<file path="src/rtl/ecore_pkg.sv">
// Shared types and constants for the ecore register-file sequencer.
// Holds the sequencer state encoding and register-number helpers.
package ecore_pkg;

  localparam int XLEN        = 32;
  localparam int RF_AW       = 4;
  localparam int REG_NUM_W   = 5;
  localparam int REG_ZERO    = 0;
  localparam int RV32E_NREGS = 16;

  typedef enum logic [2:0] {
    IDLE,
    A1,
    A2,
    C1,
    C2,
    RSP,
    WR
  } state_t;

  // Register number exists in RV32E (x0..x15).
  function automatic logic reg_ok(
    input logic [REG_NUM_W-1:0] r
  );
    return r < REG_NUM_W'(RV32E_NREGS);
  endfunction

  // Register needs a real port access: legal and not x0.
  function automatic logic reg_real(
    input logic [REG_NUM_W-1:0] r
  );
    return reg_ok(r) && (r != REG_NUM_W'(REG_ZERO));
  endfunction

endpackage

</file>
<file path="src/rtl/ecore_rf_seq.sv">
// Serialises operand reads and writeback onto the single RF port.
// Ports: rd req/rsp handshake, wr handshake, RF addr/we/wdata/rdata.
// Option ECORE_RF_X0_SKIP_EN: x0/illegal/unrequested reads skip
// the port cycle, shortening read latency.
module ecore_rf_seq #(
  parameter int XLEN  = 32,
  parameter int RF_AW = 4
) (
  input  logic             i_clk,
  input  logic             i_rst_n,
  input  logic             i_rd_valid,
  output logic             o_rd_ready,
  input  logic [4:0]       i_rs1,
  input  logic [4:0]       i_rs2,
  input  logic             i_need_rs2,
  output logic             o_rsp_valid,
  input  logic             i_rsp_ready,
  output logic [XLEN-1:0]  o_rs1_data,
  output logic [XLEN-1:0]  o_rs2_data,
  output logic             o_rsp_err,
  input  logic             i_wr_valid,
  output logic             o_wr_ready,
  input  logic [4:0]       i_wr_addr,
  input  logic [XLEN-1:0]  i_wr_data,
  output logic             o_wr_err,
  output logic [RF_AW-1:0] o_rf_addr,
  output logic             o_rf_we,
  output logic [XLEN-1:0]  o_rf_wdata,
  input  logic [XLEN-1:0]  i_rf_rdata
);
  import ecore_pkg::*;

  state_t state_q, state_d;

  logic [RF_AW-1:0]     rs1_q, rs2_q;
  logic [REG_NUM_W-1:0] wa_q;
  logic [XLEN-1:0]      wd_q, d1_q, d2_q;
  // two_q: both operands use the port (A1->A2->C2)
  // f2_q: single port read is rs2, not rs1
  // v1_q/v2_q: captured value is real (else stays 0)
  logic two_q, f2_q, v1_q, v2_q, err_q;

  logic real1, real2, err_n;
  logic two_n, f2_n, none_n;

  assign real1 = reg_real(i_rs1);
  assign real2 = i_need_rs2 & reg_real(i_rs2);
  assign err_n = !reg_ok(i_rs1)
               | (i_need_rs2 & !reg_ok(i_rs2));

`ifdef ECORE_RF_X0_SKIP_EN
  assign two_n  = real1 & real2;
  assign f2_n   = !real1 & real2;
  assign none_n = !real1 & !real2;
`else
  assign two_n  = i_need_rs2;
  assign f2_n   = 1'b0;
  assign none_n = 1'b0;
`endif

  assign o_rs1_data = d1_q;
  assign o_rs2_data = d2_q;
  assign o_rsp_err  = (state_q == RSP) & err_q;

  always_comb begin
    state_d     = state_q;
    o_rd_ready  = 1'b0;
    o_wr_ready  = 1'b0;
    o_rsp_valid = 1'b0;
    o_wr_err    = 1'b0;
    o_rf_addr   = '0;
    o_rf_we     = 1'b0;
    o_rf_wdata  = '0;
    unique case (state_q)
      IDLE: begin
        // Readies are held low while reset is asserted.
        o_wr_ready = i_rst_n;
        o_rd_ready = i_rst_n & !i_wr_valid;
        if (i_wr_valid)
          state_d = WR;
        else if (i_rd_valid)
          state_d = none_n ? RSP : A1;
      end
      WR: begin
        if (!reg_ok(wa_q)) begin
          o_wr_err = 1'b1;
        end else if (reg_real(wa_q)) begin
          o_rf_we    = 1'b1;
          o_rf_addr  = wa_q[RF_AW-1:0];
          o_rf_wdata = wd_q;
        end
        state_d = IDLE;
      end
      A1: begin
        o_rf_addr = f2_q ? rs2_q : rs1_q;
        state_d   = two_q ? A2 : C1;
      end
      A2: begin
        o_rf_addr = rs2_q;
        state_d   = C2;
      end
      C1: state_d = RSP;
      C2: state_d = RSP;
      RSP: begin
        o_rsp_valid = 1'b1;
        if (i_rsp_ready)
          state_d = IDLE;
      end
      default: state_d = IDLE;
    endcase
  end

  always_ff @(posedge i_clk or negedge i_rst_n) begin
    if (!i_rst_n) begin
      state_q <= IDLE;
      rs1_q   <= '0;
      rs2_q   <= '0;
      wa_q    <= '0;
      wd_q    <= '0;
      d1_q    <= '0;
      d2_q    <= '0;
      two_q   <= 1'b0;
      f2_q    <= 1'b0;
      v1_q    <= 1'b0;
      v2_q    <= 1'b0;
      err_q   <= 1'b0;
    end else begin
      state_q <= state_d;
      unique case (state_q)
        IDLE: begin
          if (i_wr_valid) begin
            wa_q <= i_wr_addr;
            wd_q <= i_wr_data;
          end else if (i_rd_valid) begin
            rs1_q <= i_rs1[RF_AW-1:0];
            rs2_q <= i_rs2[RF_AW-1:0];
            two_q <= two_n;
            f2_q  <= f2_n;
            v1_q  <= real1;
            v2_q  <= real2;
            err_q <= err_n;
            d1_q  <= '0;
            d2_q  <= '0;
          end
        end
        A2: if (v1_q) d1_q <= i_rf_rdata;
        C1: begin
          if (f2_q) begin
            if (v2_q) d2_q <= i_rf_rdata;
          end else if (v1_q) begin
            d1_q <= i_rf_rdata;
          end
        end
        C2: if (v2_q) d2_q <= i_rf_rdata;
        default: ;
      endcase
    end
  end

endmodule
</file>
<file path="config.mk">
export PLATFORM = asap7
export DESIGN_NAME = ecore_rf_seq
export DESIGN_NICKNAME = d
export VERILOG_FILES = /design/src/rtl/ecore_pkg.sv /design/src/rtl/ecore_rf_seq.sv
export SDC_FILE = /design/constraint.sdc
export NUM_CORES = 1
export LEC_CHECK = 0
export BUFFER_PORTS_ARGS = -buffer_cell BUFx2_ASAP7_75t_R
export CORE_ASPECT_RATIO = 1.5
export CORE_UTILIZATION = 45
export CORNER = BC
export DETAILED_ROUTE_END_ITERATION = 12
export PLACE_DENSITY = 0.73
export SYNTH_ARGS = -nofsm -noshare
export SYNTH_HDL_FRONTEND = slang
export SYNTH_SLANG_ARGS = --single-unit
</file>
<file path="constraint.sdc">
# times in ps, capacitances in fF
create_clock -name i_clk -period 440 [get_ports i_clk]
set_input_delay 66 -clock i_clk [delete_from_list [all_inputs] [get_ports i_clk]]
set_output_delay 66 -clock i_clk [all_outputs]
set_load 5 [all_outputs]
</file>
<file path="asap7_excerpts/config.mk">
# Some lines of asap7/config.mk
# A value set with ?= is a default, which the design's own settings replace.
export DONT_USE_CELLS          = *x1p*_ASAP7* *xp*_ASAP7*
export DONT_USE_CELLS          += SDF* ICG*
export IO_PLACER_H             ?= M4
export IO_PLACER_V             ?= M5
export PLACE_DENSITY ?= 0.60
export MIN_ROUTING_LAYER       ?= M2
export MIN_CLK_ROUTING_LAYER   ?= M4
export MAX_ROUTING_LAYER       ?= M7
</file>
<file path="asap7_excerpts/tech.lef">
# Some lines of asap7/lef/asap7_tech_1x_201209.lef
LAYER M2
  TYPE ROUTING ;
  DIRECTION HORIZONTAL ;
  WIDTH 0.018 ;
  PITCH 0.045 0.036 ;
END M2
LAYER M3
  TYPE ROUTING ;
  DIRECTION VERTICAL ;
  PITCH 0.036 ;
  WIDTH 0.018 ;
END M3
LAYER M4
  TYPE ROUTING ;
  DIRECTION HORIZONTAL ;
  PITCH 0.048 ;
  WIDTH 0.024 ;
END M4
LAYER M5
  TYPE ROUTING ;
  DIRECTION VERTICAL ;
  PITCH 0.048 ;
  WIDTH 0.024 ;
END M5
LAYER M6
  TYPE ROUTING ;
  DIRECTION HORIZONTAL ;
  PITCH 0.064 ;
  WIDTH 0.032 ;
END M6
LAYER M7
  TYPE ROUTING ;
  DIRECTION VERTICAL ;
  PITCH 0.064 ;
  WIDTH 0.032 ;
  TYPE ROUTING ;
  DIRECTION VERTICAL ;
END M7
# Some lines of asap7/lef/asap7sc7p5t_28_R_1x_220121a.lef
SITE asap7sc7p5t
  CLASS CORE ;
  SIZE 0.054 BY 0.270 ;
END asap7sc7p5t
</file>
<file path="asap7_excerpts/setRC.tcl">
# Some lines of asap7/setRC.tcl
# Resistance in kohm and capacitance in fF, per um of wire. Final timing uses extracted values instead.
set_layer_rc -layer M2 -resistance 4.62311E-02 -capacitance 1.84542E-01
set_layer_rc -layer M3 -resistance 3.63251E-02 -capacitance 1.53955E-01
set_layer_rc -layer M4 -resistance 2.03083E-02 -capacitance 1.89434E-01
set_layer_rc -layer M5 -resistance 1.93005E-02 -capacitance 1.71593E-01
set_layer_rc -layer M6 -resistance 1.18619E-02 -capacitance 1.76146E-01
set_layer_rc -layer M7 -resistance 1.25311E-02 -capacitance 1.47030E-01
set_wire_rc -signal -resistance 3.23151E-02 -capacitance 1.73323E-01
set_wire_rc -clock -resistance 5.13971E-02 -capacitance 1.44549E-01
</file>
<file path="asap7_excerpts/cells.lib">
/* Parts of the Liberty data used for synthesis and timing (excerpt, values as in the source).
   Cells: for some kinds of gate, the type with the most instances after synthesis (run 1). It also
   covers part of the worst setup path after synthesis (run 1). Some of that path's arcs have their
   delay table, with only the index points near the path's slews and loads. Further tables are
   examples, with their first few index points only. All files have the units and conditions of the
   first. Other cells, attributes and tables are omitted. */
/* asap7/lib/NLDM/asap7sc7p5t_AO_RVT_FF_nldm_211120.lib.gz */
library (asap7sc7p5t_AO_RVT_FF_nldm_211120) {
  delay_model : table_lookup;
  capacitive_load_unit (1,ff);
  leakage_power_unit : "1pW";
  time_unit : "1ps";
  voltage_unit : "1V";
  nom_temperature : 0;
  nom_voltage : 0.77;
  operating_conditions (PVT_0P77V_0C) {
    process : 1;
    temperature : 0;
    voltage : 0.77;
  }
  power_lut_template (power_template_7x7_x1) {
    variable_1 : input_transition_time;
    variable_2 : total_output_net_capacitance;
  }
  cell (AO32x1_ASAP7_75t_R) {
    area : 0.11664;
    leakage_power () {
      value : 81.0493;
    }
    pin (Y) {
      direction : output;
      function : "(A1 * A2 * A3) + (B1 * B2)";
      internal_power () {
        related_pin : "B2";
        when : "(!A1 * !A2 * !A3 * B1)";
        rise_power (power_template_7x7_x1) {
          index_1 ("5, 10, 20");
          index_2 ("0.72, 1.44");
          values ( \
            "0.130127, 0.134861", \
            "0.126424, 0.130827", \
            "0.122802, 0.124407" \
          );
        }
      }
    }
    pin (A1) {
      direction : input;
      capacitance : 0.555933;
      rise_capacitance : 0.551033;
      fall_capacitance : 0.555933;
    }
    pin (A2) {
      direction : input;
      capacitance : 0.469737;
      rise_capacitance : 0.469737;
      fall_capacitance : 0.466388;
    }
    pin (A3) {
      direction : input;
      capacitance : 0.517448;
      rise_capacitance : 0.517448;
      fall_capacitance : 0.513832;
    }
    pin (B1) {
      direction : input;
      capacitance : 0.485909;
      rise_capacitance : 0.485159;
      fall_capacitance : 0.485909;
    }
    pin (B2) {
      direction : input;
      capacitance : 0.443089;
      rise_capacitance : 0.443089;
      fall_capacitance : 0.437955;
    }
  }
}
/* asap7/lib/NLDM/asap7sc7p5t_INVBUF_RVT_FF_nldm_220122.lib.gz */
library (asap7sc7p5t_INVBUF_RVT_FF_nldm_211120) {
  lu_table_template (delay_template_7x7_x1) {
    variable_1 : input_net_transition;
    variable_2 : total_output_net_capacitance;
  }
  cell (BUFx2_ASAP7_75t_R) {
    area : 0.0729;
    leakage_power () {
      value : 86.9786;
    }
    pin (Y) {
      direction : output;
      function : "A";
    }
    pin (A) {
      direction : input;
      capacitance : 0.577042;
      rise_capacitance : 0.577042;
      fall_capacitance : 0.576706;
    }
  }
  cell (BUFx6f_ASAP7_75t_R) {
    area : 0.1458;
    pin (Y) {
      direction : output;
      function : "A";
      timing () {
        related_pin : "A";
        timing_sense : positive_unate;
        timing_type : combinational;
        cell_fall (delay_template_7x7_x1) {
          index_1 ("5, 10, 20");
          index_2 ("2.88, 5.76, 11.52");
          values ( \
            "11.6621, 13.293, 16.0337", \
            "13.3651, 14.9841, 17.745", \
            "16.4406, 18.0847, 20.795" \
          );
        }
      }
    }
    pin (A) {
      direction : input;
      capacitance : 1.33316;
      rise_capacitance : 1.33316;
      fall_capacitance : 1.32962;
    }
  }
  cell (INVx1_ASAP7_75t_R) {
    area : 0.04374;
    leakage_power () {
      value : 32.6162;
    }
    pin (Y) {
      direction : output;
      function : "!A";
    }
    pin (A) {
      direction : input;
      capacitance : 0.683716;
      rise_capacitance : 0.683678;
      fall_capacitance : 0.683716;
    }
  }
  cell (INVx3_ASAP7_75t_R) {
    area : 0.0729;
    pin (Y) {
      direction : output;
      function : "!A";
      timing () {
        related_pin : "A";
        timing_sense : negative_unate;
        timing_type : combinational;
        cell_fall (delay_template_7x7_x1) {
          index_1 ("20, 40, 80, 160");
          index_2 ("2.88, 5.76, 11.52");
          values ( \
            "8.23703, 11.5694, 16.7122", \
            "10.3766, 14.8628, 21.7159", \
            "12.9761, 18.9832, 28.1473", \
            "15.8353, 23.78, 36.1412" \
          );
        }
      }
    }
    pin (A) {
      direction : input;
      capacitance : 1.95945;
      rise_capacitance : 1.95867;
      fall_capacitance : 1.95945;
    }
  }
}
/* asap7/lib/NLDM/asap7sc7p5t_SIMPLE_RVT_FF_nldm_211120.lib.gz */
library (asap7sc7p5t_SIMPLE_RVT_FF_nldm_250407) {
  lu_table_template (delay_template_7x7) {
    variable_1 : input_net_transition;
    variable_2 : total_output_net_capacitance;
  }
  cell (NOR2x1_ASAP7_75t_R) {
    area : 0.08748;
    cell_leakage_power : 45.8729;
    leakage_power () {
      value : 45.8729;
    }
    pin (Y) {
      direction : output;
      function : "(!A * !B)";
      timing () {
        related_pin : "B";
        timing_sense : negative_unate;
        timing_type : combinational;
        cell_rise (delay_template_7x7) {
          index_1 ("10, 20, 40");
          index_2 ("1.44, 2.88, 5.76");
          values ( \
            "9.4301, 13.2457, 20.7021", \
            "11.9025, 16.3684, 23.8618", \
            "15.1058, 20.9371, 30.0901" \
          );
        }
      }
    }
    pin (A) {
      direction : input;
      capacitance : 1.08944;
      rise_capacitance : 1.05275;
      fall_capacitance : 1.08944;
    }
    pin (B) {
      direction : input;
      capacitance : 1.10419;
      rise_capacitance : 1.10419;
      fall_capacitance : 1.10223;
    }
  }
  cell (OR2x2_ASAP7_75t_R) {
    area : 0.08748;
    pin (Y) {
      direction : output;
      function : "(A) + (B)";
      timing () {
        related_pin : "A";
        timing_sense : positive_unate;
        timing_type : combinational;
        cell_fall (delay_template_7x7) {
          index_1 ("20, 40");
          index_2 ("1.44, 2.88");
          values ( \
            "20.041, 22.4971", \
            "23.4809, 26.0188" \
          );
        }
      }
    }
    pin (A) {
      direction : input;
      capacitance : 0.574119;
      rise_capacitance : 0.561511;
      fall_capacitance : 0.574119;
    }
    pin (B) {
      direction : input;
      capacitance : 0.572042;
      rise_capacitance : 0.572042;
      fall_capacitance : 0.571471;
    }
  }
  cell (OR4x1_ASAP7_75t_R) {
    area : 0.10206;
    pin (Y) {
      direction : output;
      function : "(A) + (B) + (C) + (D)";
      timing () {
        related_pin : "A";
        timing_sense : positive_unate;
        timing_type : combinational;
        cell_fall (delay_template_7x7) {
          index_1 ("10, 20");
          index_2 ("2.88, 5.76");
          values ( \
            "30.3266, 38.2458", \
            "33.0125, 40.9382" \
          );
        }
      }
    }
    pin (A) {
      direction : input;
      capacitance : 0.65693;
      rise_capacitance : 0.65693;
      fall_capacitance : 0.65538;
    }
    pin (B) {
      direction : input;
      capacitance : 0.613645;
      rise_capacitance : 0.602144;
      fall_capacitance : 0.613645;
    }
    pin (C) {
      direction : input;
      capacitance : 0.612334;
      rise_capacitance : 0.599666;
      fall_capacitance : 0.612334;
    }
    pin (D) {
      direction : input;
      capacitance : 0.630443;
      rise_capacitance : 0.61667;
      fall_capacitance : 0.630443;
    }
  }
}
/* asap7/lib/NLDM/asap7sc7p5t_SEQ_RVT_FF_nldm_220123.lib */
library (asap7sc7p5t_SEQ_RVT_FF_nldm_220123) {
  lu_table_template (delay_template_7x7) {
    variable_1 : input_net_transition;
    variable_2 : total_output_net_capacitance;
  }
  power_lut_template (passive_power_template_7x1) {
    variable_1 : input_transition_time;
  }
  cell (DFFASRHQNx1_ASAP7_75t_R) {
    area : 0.37908;
    leakage_power () {
      value : 190.671;
    }
    pin (QN) {
      direction : output;
      function : "IQN";
      timing () {
        related_pin : "CLK";
        timing_sense : non_unate;
        timing_type : rising_edge;
        cell_rise (delay_template_7x7) {
          index_1 ("5, 10, 20");
          index_2 ("5.76, 11.52, 23.04");
          values ( \
            "55.9834, 72.4464, 103.23", \
            "57.5094, 74.0094, 104.727", \
            "60.2201, 76.7139, 107.432" \
          );
        }
      }
    }
    pin (CLK) {
      direction : input;
      capacitance : 0.503152;
      rise_capacitance : 0.503152;
      fall_capacitance : 0.502958;
      internal_power () {
        when : "(!D * !RESETN * !SETN * !QN)";
        rise_power (passive_power_template_7x1) {
          index_1 ("5, 10");
          values ( \
            "0.3345, 0.32966" \
          );
        }
      }
    }
    pin (D) {
      direction : input;
      capacitance : 0.623429;
      rise_capacitance : 0.623429;
      fall_capacitance : 0.620511;
    }
    pin (RESETN) {
      direction : input;
      capacitance : 0.802909;
      rise_capacitance : 0.802909;
      fall_capacitance : 0.800303;
    }
    pin (SETN) {
      direction : input;
      capacitance : 1.16446;
      rise_capacitance : 1.16211;
      fall_capacitance : 1.16446;
    }
    ff (IQN,IQNN) {
      clear : "!SETN";
      clocked_on : "CLK";
      next_state : "!D";
      preset : "!RESETN";
    }
  }
}
</file>
The excerpt's cells in the synthesized netlist (run 1) --
Instances and area:
- DFFASRHQNx1 | number 116, area 43.973 um^2
- NOR2x1 | number 83, area 7.261 um^2
- INVx1 | number 78, area 3.412 um^2
- AO32x1 | number 64, area 7.465 um^2
- BUFx2 | number 18, area 1.312 um^2
- BUFx6f | number 13, area 1.895 um^2
- OR4x1 | number 4, area 0.408 um^2
- OR2x2 | number 1, area 0.087 um^2
- INVx3 | number 1, area 0.073 um^2
- types not in the excerpt (17) | number 86, area 8.252 um^2
- all cells | number 464, area 74.139 um^2

Slew, load and delay along the worst setup path after synthesis (run 1) --
No wires, ideal clock.
Launch: path type register -> output, clock arrival at the launching flip-flop 0.0 ps
Arcs:
- DFFASRHQNx1 | timing arc CLK to QN, edge in and out rise to rise, input transition 0.0 ps, load 5.81 fF, cell delay 54.6 ps, arrival at the output 54.6 ps
- INVx3 | timing arc A to Y, edge in and out rise to fall, input transition 44.1 ps, load 4.32 fF, cell delay 13.0 ps, arrival at the output 67.6 ps
- OR4x1 | timing arc A to Y, edge in and out fall to fall, input transition 16.4 ps, load 2.98 fF, cell delay 32.3 ps, arrival at the output 99.9 ps
- OR2x2 | timing arc A to Y, edge in and out fall to fall, input transition 21.2 ps, load 1.33 fF, cell delay 20.1 ps, arrival at the output 119.9 ps
- BUFx6f | timing arc A to Y, edge in and out fall to fall, input transition 7.9 ps, load 7.30 fF, cell delay 15.0 ps, arrival at the output 135.0 ps
- BUFx6f | timing arc A to Y, edge in and out fall to fall, input transition 9.6 ps, load 11.24 fF, cell delay 17.5 ps, arrival at the output 152.4 ps
- NOR2x1 | timing arc B to Y, edge in and out fall to rise, input transition 12.9 ps, load 5.00 fF, cell delay 19.7 ps, arrival at the output 172.1 ps
At the end point: data arrival time 172.1 ps, data required time 374.0 ps, path slack 201.9 ps

==> results of run 1 <==
[flip-flops by register name (all words and copies together) (netlist names)]
register	cells
o_rs1_data	32
o_rs2_data	32
wd_q	32
wa_q	5
rs1_q	4
rs2_q	4
state_q	3
err_q	1
two_q	1
v1_q	1
v2_q	1
[metal layers]
layer	wire length (µm)	global-route usage (%)
M2	549	20.1
M7	0	0
M4	265	4.92
M5	94	4.18
M3	863	18.9
M6	0	0
[final cells by class]
type / instances / area, µm² / share of cell area, %
Tap cell: 114 / 3.32 / 3.32
Clock buffer: 17 / 3.37 / 3.37
Timing Repair Buffer: 196 / 14.4 / 14.4
Clock inverter: 15 / 3.31 / 3.31
Tie cell: 116 / 5.07 / 5.07
Multi-Input combinational cell: 232 / 23.1 / 23.0
Inverter: 80 / 3.54 / 3.54
Sequential cell: 116 / 44.0 / 43.9
[kinds of logic (layout without fill, tap and decap cells)]
family                 count (synthesis)  in the layout
other                                  1            116
buffers and inverters                115            308
flip-flops                           116            116
AO/OA/AOI/OAI                        127            127
AND/OR/NAND/NOR                      105            105
[power breakdown]
group,internal (µW),switching (µW),leakage [µW]
clock network,243,211,0.00453
logic,342,522,0.0237
registers,622,112,0.0129
[metrics by stage]
step | instance area, µm² | cells | hold WS (ps)
after floorplan | 79.2 | 579 | 37.2
after global placement | 93.4 | 854 | 39.4
after detailed placement | 93.4 | 854 | 39.7
after CTS | 100 | 886 | 15.8
after global routing | 100 | 886 | 13.5
final | 100 | 886 | 16.1
[cells in the mapped netlist]
library cell | instances | share of area [%]
OR3x1_ASAP7_75t_R | 6 | 0.71
AND2x2_ASAP7_75t_R | 1 | 0.12
NOR2x1_ASAP7_75t_R | 83 | 9.8
INVx1_ASAP7_75t_R | 78 | 4.6
BUFx3_ASAP7_75t_R | 3 | 0.35
NAND2x1_ASAP7_75t_R | 2 | 0.24
AO21x1_ASAP7_75t_R | 49 | 5.8
AND2x4_ASAP7_75t_R | 1 | 0.20
OA222x2_ASAP7_75t_R | 4 | 0.94
OR2x2_ASAP7_75t_R | 1 | 0.12
BUFx6f_ASAP7_75t_R | 13 | 2.6
AO21x2_ASAP7_75t_R | 1 | 0.14
AO32x1_ASAP7_75t_R | 64 | 10
BUFx4f_ASAP7_75t_R | 1 | 0.16
OAI21x1_ASAP7_75t_R | 4 | 0.63
OA21x2_ASAP7_75t_R | 2 | 0.28
INVx3_ASAP7_75t_R | 1 | 0.098
OR4x1_ASAP7_75t_R | 4 | 0.55
DFFASRHQNx1_ASAP7_75t_R | 116 | 59
OA211x2_ASAP7_75t_R | 3 | 0.47
BUFx2_ASAP7_75t_R | 18 | 1.8
AND4x1_ASAP7_75t_R | 3 | 0.41
AND3x1_ASAP7_75t_R | 3 | 0.35
TIEHIx1_ASAP7_75t_R | 1 | 0.059
INVx2_ASAP7_75t_R | 1 | 0.079
NAND3x1_ASAP7_75t_R | 1 | 0.22
[path summary, 6_finish.rpt]
kind | from | to | slack, ps | cells after the start
max | state_q[0] | o_rf_wdata[12] | 89 | 5
min | i_wr_data[29] | wd_q[29] | 16 | 2
max reg2reg | state_q[2] | wd_q[14] | 158 | 6
min reg2reg | v1_q | v1_q | 39 | 1
max in group asynchronous | i_rst_n | v2_q | 283 | 3
min in group asynchronous | i_rst_n | o_rs2_data[9] | 34 | 2
[critical path, delay by kind of cell (launching register included)]
| kind | cells | cell delay, ps |
|---|---|---|
| and+or+nand+nor | 3 | 116 |
| DFF | 1 | 59 |
| buffers and inverters | 2 | 38 |
==> reports/qor.log, run 1 <==
qor: status.run_status complete, no violations
qor: global_routing.grt_overflow 0
qor: clock_tree.cts_root_buffer BUFx4_ASAP7_75t_R
qor: clock_tree.cts_made_buffers 17
qor: sta.worst_slew_pin_slew 157 ps
qor: drt.via_count 5702
qor: job.timing.max_cap.violations 0
qor: drt.drc 0
qor: global_routing.first_global_vias 5469
qor: cells_and_area.antenna_cells_inserted 0
qor: drt.wl_per_cell 2.00 µm
qor: sta.final.period_utilization 79.8%
qor: floorplan.top_level_ports 191
qor: sta.final-hold-violation-count 0
qor: floorplan.die_height 17.7 µm
qor: clock_tree.ctsLongestPathBuffers 2
qor: sta.timing.final.ws_setup 89.1 ps
qor: sta.fmaxAchievable 2850 MHz
qor: placement.dp.final_hpwl 1280 µm
qor: floorplan.floorplan.die.width 12.5 µm
qor: synthesis.largest_family_of_logic_cells_by_synthesized_area compound AO/OA/AOI/OAI gates
qor: pwr.peakVddDrop 0.00616 V
qor: cells_and_area.finalCoreUtilization 62.4%
qor: pwr.power_density 20500 nW/µm²
qor: synthesis.synth_compound_gate_area_share 18.3%
qor: synthesis.yosys.area_share.simple 12.7%
qor: global_routing.grt_usage 9.70%
qor: cells_and_area.mostFrequentLayoutCell BUFx2_ASAP7_75t_R
qor: sta.maxSlewViolCount 0
qor: synthesis.synth.avg_cell_area 0.160 µm²
qor: sta.tns 0 ps
qor: synthesis.yosys.cell_types.count 26
qor: floorplan.row_count 57
qor: cells_and_area.syn2layout_area_growth 35.0%
qor: clock_tree.cts_hold_buffers 0
qor: sta.finalClockSkew 3.44 ps
qor: synthesis.synth_seq_cells 116
qor: pwr.p_leak 0.0411 µW
qor: cells_and_area.n_fill_cell 838
qor: clock_tree.cts_tree built
qor: setup_path.worst_ep_required_time 374 ps
qor: setup_path.timing.setup.critical_path_class flop to primary output
qor: cells_and_area.nNetsFinal 844
qor: setup_path.critical_path.max_stage_delay 63 ps
qor: clock_tree.cts_post_setup_buffers_inserted 0
qor: drt.drt_pre_antenna_iters 4
qor: clock_tree.clk-insertion-delay-late 61 ps
qor: synthesis.netlist_area 74.1 µm²
qor: sta.slew-limit-headroom 51.0%
qor: placement.place_ws 156 ps
qor: setup_path.cp_data_arrival_time 285 ps
qor: drt.route.antenna.remaining_nets 0
qor: synthesis.synth_fa_ha_area_share 0%
qor: floorplan.design.die.area 221 µm²
qor: floorplan.initial_utilization 46.2%
qor: placement.finalWeightedCongestion 0.568
qor: setup_path.cp-start-kind flop
qor: sta.timing.final.setup_violations 0
qor: cells_and_area.most-common-layout-cells BUFx2_ASAP7_75t_R, DFFASRHQNx1_ASAP7_75t_R, TIEHIx1_ASAP7_75t_R
qor: setup_path.timing.critical_path.slowest_stage_cell OR2x2_ASAP7_75t_R
qor: clock_tree.cts_sinks 116
qor: pwr.total_power 2050 µW
qor: drt.route.final.wire_length 1770 µm
qor: floorplan.core 160 µm²
qor: synthesis.number_of_standard_cells_after_synthesis 464
qor: sta.grt_setup_unrepaired false
qor: placement.portBuffers 190
qor: worst_hold_path.min-delay-path-class input pin to flop
qor: synthesis.synth_seq_area_share 59.3%
qor: drt.detail_route.vias_per_cell 6.44
qor: sta.min_period 351 ps
qor: clock_tree.cts.clk_slew.worst_paths 13 ps
qor: synthesis.yosysWarningCount 1
qor: setup_path.cells_along_the_critical_path INVx3 -> OR4x1 -> OR2x2 -> NOR2x1 -> BUFx2
qor: global_routing.grt_pass1_wl 2770 µm
qor: clock_tree.ctsResizeCount 0
qor: cells_and_area.post_route_cells_drive_above_1_share 31.6%
qor: setup_path.critical_path.endpoint_type primary output
qor: synthesis.synthXorXnorAreaFrac 0%
qor: global_routing.grt_max_degree 65
qor: setup_path.critical_path.max_fanout 33
qor: drt.initialDrtViolationCount 157
qor: clock_tree.cts-htree-levels 4
Power figures use the tool's default switching activity.
==> inputs of run 2 (changes only) <==
- clock period: 440 -> 340 ps (I/O delays scaled with it)
==> reports/qor.log, run 2 (synthesis gave the netlist of run 1 again) <==
qor: sta.fmaxAchievable 3180 MHz
qor: floorplan.floorplan.die.width 12.5 µm [unchanged]
qor: clock_tree.cts_root_buffer BUFx4_ASAP7_75t_R [unchanged]
qor: sta.final.period_utilization 92.4%
qor: drt.via_count 5722 [was 5702]
qor: placement.dp.final_hpwl 1320 µm [was 1280 µm]
qor: drt.dr_wl_m3 872 µm [was 863 µm]
qor: sta.slew-limit-headroom 53.0% [was 51.0%]
qor: cells_and_area.nNetsFinal 852 [was 844]
qor: global_routing.grt_usage 9.78% [was 9.70%]
qor: cells_and_area.most-common-layout-cells BUFx2_ASAP7_75t_R, DFFASRHQNx1_ASAP7_75t_R, TIEHIx1_ASAP7_75t_R [unchanged]
qor: drt.wl_per_cell 1.99 µm [was 2.00 µm]
qor: worst_hold_path.min-delay-path-class input pin to flop [unchanged]
qor: global_routing.first_global_vias 5573 [was 5469]
qor: sta.tns 0 ps [unchanged]
qor: cells_and_area.syn2layout_area_growth 34.0% [was 35.0%]
qor: setup_path.cp-start-kind flop [unchanged]
qor: drt.route.final.wire_length 1780 µm [was 1770 µm]
qor: pwr.comb_power_share 42.2% [was 42.1%]
qor: sta.worst_slew_pin_slew 150 ps [was 157 ps]
qor: drt.drt_pre_antenna_iters 4 [unchanged]
qor: global_routing.grt_pass1_wl 2770 µm [about the same]
qor: pwr.power.sequential.fraction 35.7% [was 35.8%]
qor: sta.finalClockSkew 3.66 ps [was 3.44 ps]
qor: pwr.pwr-share-clk 22.1% [about the same]
qor: clock_tree.cts_post_setup_buffers_inserted 0 [unchanged]
qor: drt.route.antenna.remaining_nets 0 [unchanged]
qor: global_routing.grt_overflow 0 [unchanged]
qor: sta.final-hold-violation-count 0 [unchanged]
qor: setup_path.critical_path.max_fanout 33 [unchanged]
qor: clock_tree.cts_made_buffers 17 [unchanged]
qor: sta.grt_setup_unrepaired false [unchanged]
qor: clock_tree.ctsLongestPathBuffers 2 [unchanged]
qor: setup_path.timing.setup.critical_path_class flop to primary output [unchanged]
qor: sta.maxSlewViolCount 0 [unchanged]
qor: pwr.total_power 2670 µW [was 2050 µW]
qor: clock_tree.cts-htree-levels 4 [unchanged]
qor: pwr.power_switching 1070 µW [was 845 µW]
qor: global_routing.grt_max_degree 64 [was 65]
qor: pwr.sw_frac_of_total 40.0% [was 41.2%]
qor: floorplan.row_count 57 [unchanged]
qor: cells_and_area.mostFrequentLayoutCell BUFx2_ASAP7_75t_R [unchanged]
qor: floorplan.die_height 17.7 µm [unchanged]
qor: sta.min_period 314 ps
qor: setup_path.worst_ep_required_time 289 ps [was 374 ps]
qor: cells_and_area.antenna_cells_inserted 0 [unchanged]
qor: floorplan.top_level_ports 191 [unchanged]
qor: setup_path.critical_path.endpoint_type primary output [unchanged]
qor: pwr.p_leak 0.0419 µW [was 0.0411 µW]
qor: pwr.peakVddDrop 0.00801 V [was 0.00616 V]
qor: floorplan.initial_utilization 46.2% [unchanged]
qor: pwr.power_density 26800 nW/µm² [was 20500 nW/µm²]
qor: setup_path.cp_data_arrival_time 263 ps [was 285 ps]
qor: setup_path.critical_path.startpoint state_q[0] [unchanged]
qor: drt.detailroute.wirelength.m4 260 µm [was 265 µm]
qor: drt.routedLengthm2 540 µm [was 549 µm]
qor: floorplan.core 160 µm² [unchanged]
qor: clock_tree.clk-insertion-delay-late 60 ps [was 61 ps]
qor: pwr.p_int 1600 µW [was 1210 µW]
qor: placement.portBuffers 190 [unchanged]
qor: drt.drc 0 [unchanged]
qor: sta.finalHoldWorstSlack 2.59 ps [was 16.1 ps]
qor: clock_tree.cts_sinks 116 [unchanged]
qor: clock_tree.cts_tree built [unchanged]
qor: clock_tree.cts.clk_slew.worst_paths 11 ps [was 13 ps]
qor: worst_hold_path.hold_start i_wr_data[30] [was i_wr_data[29]]
qor: setup_path.startpoint_of_the_most_critical_register_to_register_path state_q[2] [unchanged]
qor: status.run_status complete, no violations [unchanged]
qor: drt.detail_route.vias_per_cell 6.40 [was 6.44]
qor: sta.timing.final.setup_violations 0 [unchanged]
qor: job.timing.max_cap.violations 0 [unchanged]
qor: cells_and_area.post_route_cells_drive_above_1_share 32.3% [was 31.6%]
qor: drt.initialDrtViolationCount 82 [was 157]
qor: floorplan.design.die.area 221 µm² [unchanged]
qor: placement.finalWeightedCongestion 0.567 [was 0.568]
-- run 2: cell types whose count changed in the layout (fill, tap and decap cells not counted), sizes merged --
cell / delta
BUF: +11
CKINVDC: -7
INV: +4
-- run 2: layout make-up --
class,count,area (µm²)
clock inverters,12,1.33
fillers,812,61.0
tie cells,116,5.07
clock buffers,20,3.95
well taps,114,3.32
flip-flops and latches,116,44.0
inverters,80,3.54
multi-input cells,232,23.1
repair buffers,204,15.1
-- run 2: worst max-delay path, cell delays in order (launching register included) --
cell and delay (ps):
DFFASRHQNx1_ASAP7_75t_R 59, INVx3_ASAP7_75t_R 15, OR4x1_ASAP7_75t_R 35, OR2x2_ASAP7_75t_R 21
BUFx6f_ASAP7_75t_R 22, NOR2x1_ASAP7_75t_R 13, BUFx2_ASAP7_75t_R 22
-- run 2: repair_timing --
item / CTS / global route
endpoints found under the hold margin: 0 / 4
hold buffers: 0 / 4
resized for setup: 0 / 0
-- run 2: final timing paths --
path | cells past startpoint | slack (ps) | end
worst max-delay path | 6 | 26 | o_rf_wdata[18]
max in group asynchronous | 2 | 271 | o_rs1_data[25]
worst min register to register | 1 | 41 | v1_q
worst max register to register | 6 | 79 | wd_q[10]
worst min-delay path | 2 | 3 | wd_q[30]
min in group asynchronous | 2 | 23 | wd_q[19]
-- run 2: power by group through the flow --
stage	registers (µW)	logic, µW	clock network [µW]
floorplan	937	912	0
global route	964	1170	609
CTS	954	1120	594
global placement	961	1110	0
detailed placement	964	1120	0
finish	952	1130	591
-- run 2: per-stage QoR --
| stage | cell area [µm²] | util (%) | instances | worst slack, ps |
|---|---|---|---|---|
| floorplan | 79.2 | - | 579 | 117 |
| global placement | 93.8 | 58.5 | 858 | 98.7 |
| detailed placement | 93.8 | 58.5 | 858 | 93.4 |
| CTS | 99.1 | 61.8 | 890 | 30.6 |
| global route | 99.4 | 62.0 | 894 | 19.6 |
| finish | 99.4 | 62.0 | 894 | 25.9 |
-- run 2: metal layers --
| layer | share of wire [%] | GRT usage (%) |
|---|---|---|
| M4 | 15 | 4.68 |
| M5 | 5.9 | 4.58 |
| M2 | 30 | 19.6 |
| M7 | 0 | 0 |
| M3 | 49 | 19.5 |
| M6 | 0.056 | 0 |
